**src/rtl/arb_mux.sv**
```systemverilog
// N-input arbitrated mux with valid/ready handshakes and a single registered output stage.
// Fixed-priority (MODE 0) or round-robin (MODE 1) selection; one word per clock at full rate.
module arb_mux #(
    parameter int unsigned WIDTH = 32,
    parameter int unsigned N     = 4,
    parameter int unsigned MODE  = 0,
    localparam int unsigned SELW = $clog2(N)
) (
    input  logic                 clk,
    input  logic                 rst_n,
    input  logic [N*WIDTH-1:0]   in_data,
    input  logic [N-1:0]         in_valid,
    output logic [N-1:0]         in_ready,
    output logic [WIDTH-1:0]     out_data,
    output logic [SELW-1:0]      out_sel,
    output logic                 out_valid,
    input  logic                 out_ready
);

    typedef enum logic {StEmpty, StFull} state_e;

    state_e            state_q, state_d;
    logic [WIDTH-1:0]  data_q, data_d;
    logic [SELW-1:0]   sel_q, sel_d;
    logic [SELW-1:0]   ptr_q, ptr_d;

    logic [N-1:0]      grant;
    logic [SELW-1:0]   grant_idx;
    logic [WIDTH-1:0]  grant_data;
    logic              found;
    logic              accept;
    logic              load;

    // Round-robin: first search indices at or above ptr, then wrap to the low indices.
    always_comb begin
        grant     = '0;
        grant_idx = '0;
        found     = 1'b0;
        for (int unsigned i = 0; i < N; i++) begin
            if (!found && in_valid[i] && (MODE == 0 || i >= 32'(ptr_q))) begin
                found     = 1'b1;
                grant[i]  = 1'b1;
                grant_idx = SELW'(i);
            end
        end
        if (MODE == 1) begin
            for (int unsigned i = 0; i < N; i++) begin
                if (!found && in_valid[i]) begin
                    found     = 1'b1;
                    grant[i]  = 1'b1;
                    grant_idx = SELW'(i);
                end
            end
        end
    end

    always_comb begin
        grant_data = '0;
        for (int unsigned i = 0; i < N; i++) begin
            if (grant[i]) begin
                grant_data = in_data[i*WIDTH +: WIDTH];
            end
        end
    end

    assign accept   = (state_q == StEmpty) | out_ready;
    assign load     = accept & found;
    assign in_ready = rst_n ? (grant & {N{accept}}) : '0;

    always_comb begin
        state_d = state_q;
        data_d  = data_q;
        sel_d   = sel_q;
        ptr_d   = ptr_q;
        if (load) begin
            state_d = StFull;
            data_d  = grant_data;
            sel_d   = grant_idx;
            if (MODE == 1) begin
                ptr_d = (grant_idx == SELW'(N - 1)) ? '0 : grant_idx + 1'b1;
            end
        end else if (state_q == StFull && out_ready) begin
            state_d = StEmpty;
        end
    end

    always_ff @(posedge clk or negedge rst_n) begin
        if (!rst_n) begin
            state_q <= StEmpty;
            data_q  <= '0;
            sel_q   <= '0;
            ptr_q   <= '0;
        end else begin
            state_q <= state_d;
            data_q  <= data_d;
            sel_q   <= sel_d;
            ptr_q   <= ptr_d;
        end
    end

    assign out_valid = (state_q == StFull);
    assign out_data  = data_q;
    assign out_sel   = sel_q;

endmodule

```
**config.mk**
```make
export PLATFORM = ihp-sg13g2
export DESIGN_NAME = arb_mux
export DESIGN_NICKNAME = d
export VERILOG_FILES = /design/src/rtl/arb_mux.sv
export SDC_FILE = /design/constraint.sdc
export NUM_CORES = 1
export LEC_CHECK = 0
export BUFFER_PORTS_ARGS = -buffer_cell sg13g2_buf_2
export CAP_MARGIN = 10
export CORE_ASPECT_RATIO = 2
export CORE_MARGIN = 35
export CORE_UTILIZATION = 44
export CTS_CLUSTER_DIAMETER = 100
export DETAILED_ROUTE_END_ITERATION = 6
export PLACE_DENSITY_LB_ADDON = 0.3
export SYNTH_ARGS = -nofsm -noshare
export SYNTH_HDL_FRONTEND = slang
export SYNTH_SLANG_ARGS = --single-unit
```
**constraint.sdc**
```tcl
create_clock -name clk -period 1.3 [get_ports clk]
set_input_delay 0.26 -clock clk [delete_from_list [all_inputs] [get_ports clk]]
set_output_delay 0.26 -clock clk [all_outputs]
set_load 0.02 [all_outputs]
```
## Word level (Yosys, flattened, before mapping)

Cells that the tools add are included.

| storage, ports and cells | value |
|---|---|
| memories | 0 |
| latch bits | 0 |
| output and inout port bits | 39 |
| flip-flop bits (word level) | 35 |
| RAM bits | 0 |
| ROM bits | 0 |
| input bits | 135 |

| operators by class | value |
|---|---|
| equal/unequal tests | 0 |
| order comparisons | 0 |
| multiply operators | 0 |
| bitwise logic cells | 4 |
| reductions and logical operators | 8 |
| multiplexer cells | 17 |
| divide/modulo/power cells | 0 |
| shift-type cells | 0 |
| add/sub/neg operators | 0 |

Operators with widths:

| kind | count |
|---|---|
| $mux 32 | 4 |
| $mux 1 | 10 |
| $and 4x4->4 | 1 |
| $logic_and 1x1->1 | 4 |
| $mux 2 | 2 |
| $mux 4 | 1 |
| $logic_not 1->1 | 3 |
| $reduce_bool 2->1 | 1 |
| $and 1x1->1 | 1 |
| $not 1->1 | 1 |
| $or 1x1->1 | 1 |

## Depth between registers and ports, before layout

| logic depth | value |
|---|---|
| word-level depth | 12 |
| gate-level depth with buffers | 7 |
| gate-level depth less buffers | 4 |

## Worst setup path after synthesis

OpenSTA, ideal clock, no wires.

| timing path | value |
|---|---|
| path type | input to output |
| from | in in_valid[0] |
| to | out in_ready[3] |
| slack | 0.028 ns |
| stages | 4 |
| buffers on the path | 2 |
| required time | 1.040 ns |
| arrival time | 1.012 ns |
| cells stage by stage | buf_4 nor4_2 buf_8 nor2b_1 |

| on the way | value |
|---|---|
| cells in the longest elaborated chain, start to end | 12 |

RTL lines:

| item | line | RTL |
|---|---|---|
| from (decl) | 12 | `input logic [N-1:0] in_valid,` |
| $mux 1 * | 40 | `if (!found && in_valid[i] && (MODE == 0 \|\| i >= 32'(ptr_q))) begin` |
| $logic_not 1->1 | 40 |  |
| $logic_and 1x1->1 | 40 |  |
| $mux 1 * | 40 |  |
| $logic_not 1->1 | 40 |  |
| $logic_and 1x1->1 | 40 |  |
| $mux 1 * | 40 |  |
| $logic_not 1->1 * | 40 |  |
| $logic_and 1x1->1 * | 40 |  |
| $mux 1 * | 40 |  |
| $and 4x4->4 * | 68 | `assign in_ready = rst_n ? (grant & {N{accept}}) : '0;` |
| $mux 4 * | 68 |  |
| to (decl) | 13 | `output logic [N-1:0] in_ready,` |

Mark *: on every way between the ends. The rest lies on a longest branch, timed or not.

## Worst setup path in the final report

| timing path | value |
|---|---|
| from | in in_valid[1] |
| to | out in_ready[1] |

| on the way | value |
|---|---|
| cells in the longest elaborated chain, start to end | 4 |

RTL lines:

| item | line |
|---|---|
| $logic_and 1x1->1 | 40 |
| $mux 1 | 40 |
| $and 4x4->4 | 68 |
| $mux 4 | 68 |

Every way passes these cells.

==> flow_summary.json <==
{
  "slew_headroom_pct": 91.03,
  "num_vias": 2682,
  "min_period_ns": 1.146,
  "grt_first_pass_wirelength_mm": 22.06,
  "antenna_cells": 0,
  "rr_worst_depth": 6,
  "ir_worst_vdd_uv": 5753,
  "hold_viol": 0,
  "crit_required_ns": 1.04,
  "cp-end-kind": "output pin",
  "path_class": "in -> out",
  "fin_hold_ws_ns": 0.2344,
  "viasPerCell": 5.519,
  "fin_total_pwr_mw": 2.790,
  "gp_congestion": 0.6121,
  "area_delta_synth_final_pct": 45.72,
  "io_buffers": 173,
  "synth_cells": 275,
  "firstDrtPassIters": 4,
  "rsz0062_at_grt": "no",
  "synth_top_area_share_pct": 42.12,
  "htreeDepth": 3,
  "synth_comb_area_leader": "compound AO/OA/AOI/OAI gates",
  "timing.max_cap.violations": 0,
  "ioPinCount": 174,
  "die_w_um": 138.0,
  "ys.warnings.count": 1,
  "slew_violations": 0,
  "synth.area.mux_share_pct": 0,
  "routed-wl-metal4_um": 422,
  "ctsResizeCount": 0,
  "final_area_um2": 5933,
  "dieArea_um2": 28440,
  "ys_seq_area_share_pct": 42.12,
  "antenna_found_initial": 0,
  "tightest_slew_ns": 0.2249,
  "clkTransAtPathRegs_ns": 0.04,
  "cts_hold_buffers": 0,
  "path_common_cell": "buf_2",
  "hold_depth": 3,
  "yosys.area.top_type": "dfrbpq_1",
  "cp_max_fo": 8,
  "grtUsageTotal_pct": 7.486,
  "yosys_register_bits": 35,
  "cp.buffers_inverters": 4,
  "synth_xor_area_share_pct": 0,
  "die_height_um": 206.0,
  "mostFrequentLayoutCells": "buf_2, nand2b_1, inv_1, buf_1, dfrbpq_1",
  "yosys.area_share.simple_pct": 18.14,
  "syn_nets": 410,
  "status": "complete, no violations",
  "dp_hpwl_mm": 14.44,
  "routed-wl-metal3_mm": 7.152,
  "postPlaceCellArea_um2": 5775,
  "powerDensity_nw_per_um2": 470.3,
  "grt_pass1_vias": 2592,
  "drt_iter0_markers": 197,
  "tritoncts": "done",
  "drv_fanout": 0,
  "fin_util_pct": 66.26,
  "final.period_utilization_pct": 88.16,
  "syn_area_per_cell_um2": 14.81,
  "path_cells": "buf_2 > buf_1 > inv_1 > nor3_1 > buf_2",
  "arrival_ns": 0.89,
  "final_common_cell": "buf_2",
  "synth_cell_type_count": 20,
  "crit_family": "buffers and inverters",
  "nWellTaps": 0,
  "tns_ns": 0,
  "std_cell_rows": 35,
  "cts.sinks": 35,
  "critPathSlowestCell": "buf_1",
  "overflow": 0,
  "finalClockSkew_ns": 0.003222,
  "syn_area_um2": 4072,
  "wl_mm": 16.06,
  "critPathLaunchType": "primary input",
  "clk_latency_ns": 0.22,
  "hp-class": "in -> reg",
  "ant_nets": 0,
  "finalSetupViolations": 0,
  "wl_metal2_mm": 8.489,
  "grt_max_degree": 9,
  "max_freq_mhz": 872.6,
  "fill_cells": 494,
  "synth_compound_area_share_pct": 28.23,
  "cts_setup_buffers": 0,
  "root_buffer": "buf_4",
  "path_depth": 5,
  "drive_above_1_share_pct": 40.53,
  "p_leak_nw": 224.2,
  "wl_per_cell_um": 33.05,
  "initial_core_util_pct": 45.47,
  "crit_path_max_incr_delay_ns": 0.18,
  "final_nets": 618,
  "synthTopCellsByArea": "dfrbpq_1, nand2b_1, a221oi_1",
  "drcViolationCount": 0,
  "clockBufferDepth": 2,
  "core_um2": 8954,
  "cts_made_buffers": 9
}
-- worst paths after layout --
check / startpoint / to / slack, ns
setup / recovery: in_valid[1] / in_ready[1] / 0.15
hold / removal: in_data[107] / out_data[11] / 0.23
setup reg to reg: out_valid / out_data[25] / 0.27
hold reg to reg: out_data[18] / out_data[18] / 0.29
max in group asynchronous: rst_n / out_data[2] / 0.59
min in group asynchronous: rst_n / out_data[6] / 0.26
-- final cells by class --
type / instances / area [µm²] / share of cell area (%)
timing repair buffer: 222 / 1976 / 33.30
clock buffer: 9 / 130.6 / 2.202
sequential: 35 / 1715 / 28.90
multi-input combinational: 179 / 1889 / 31.83
clock inverter: 5 / 27.22 / 0.4587
inverter: 36 / 196.0 / 3.303
-- state kept, by name (all words and copies together), names as in the netlist --
signal and count:
out_data 32, out_sel 2, out_valid 1
-- power by group --
group	total, mW	switching (mW)	internal [mW]
combinational	0.659	0.344	0.315
clock	0.516	0.251	0.265
sequential	1.62	0.0434	1.57
total	2.79	0.639	2.15
-- metrics by stage --
step	instances	setup slack (ns)
detailed placement	472	0.06163
global placement	472	0.1040
global route	486	0.08940
CTS	486	0.1520
finish	486	0.1540
floorplan	275	0.02832
-- worst min-delay path: stages --
cell     delay, ns
buf_2         0.06
a21oi_2       0.05
a22oi_1       0.05
-- layer usage --
metal | up-vias | share of wire, % | GRT usage (%)
Metal2 | 1173 | 53 | 19.06
Metal1 | 1438 | - | -
Metal3 | 71 | 45 | 11.73
Metal5 | - | 0 | 0
Metal4 | 0 | 2.6 | 0
-- cell families (layout without fill, tap and decap cells) --
group / after synthesis / in the layout
flops: 35 / 35
compound gates: 100 / 100
buf+inv: 61 / 272
simple gates: 79 / 79
-- cells in the mapped netlist --
master     n
nor3_1     1
or2_1      1
nand2b_1  65
nor4_1     1
dfrbpq_1  35
buf_2     10
a221oi_1  33
a21oi_2    1
a22oi_1   32
and3_1     1
buf_1     10
nand2_1    3
a21oi_1   31
buf_8      4
buf_4      1
nor2_1     2
nor4_2     2
nor2b_1    3
inv_1     36
o21ai_1    3
No activity file was read; power rests on OpenSTA's default activity.
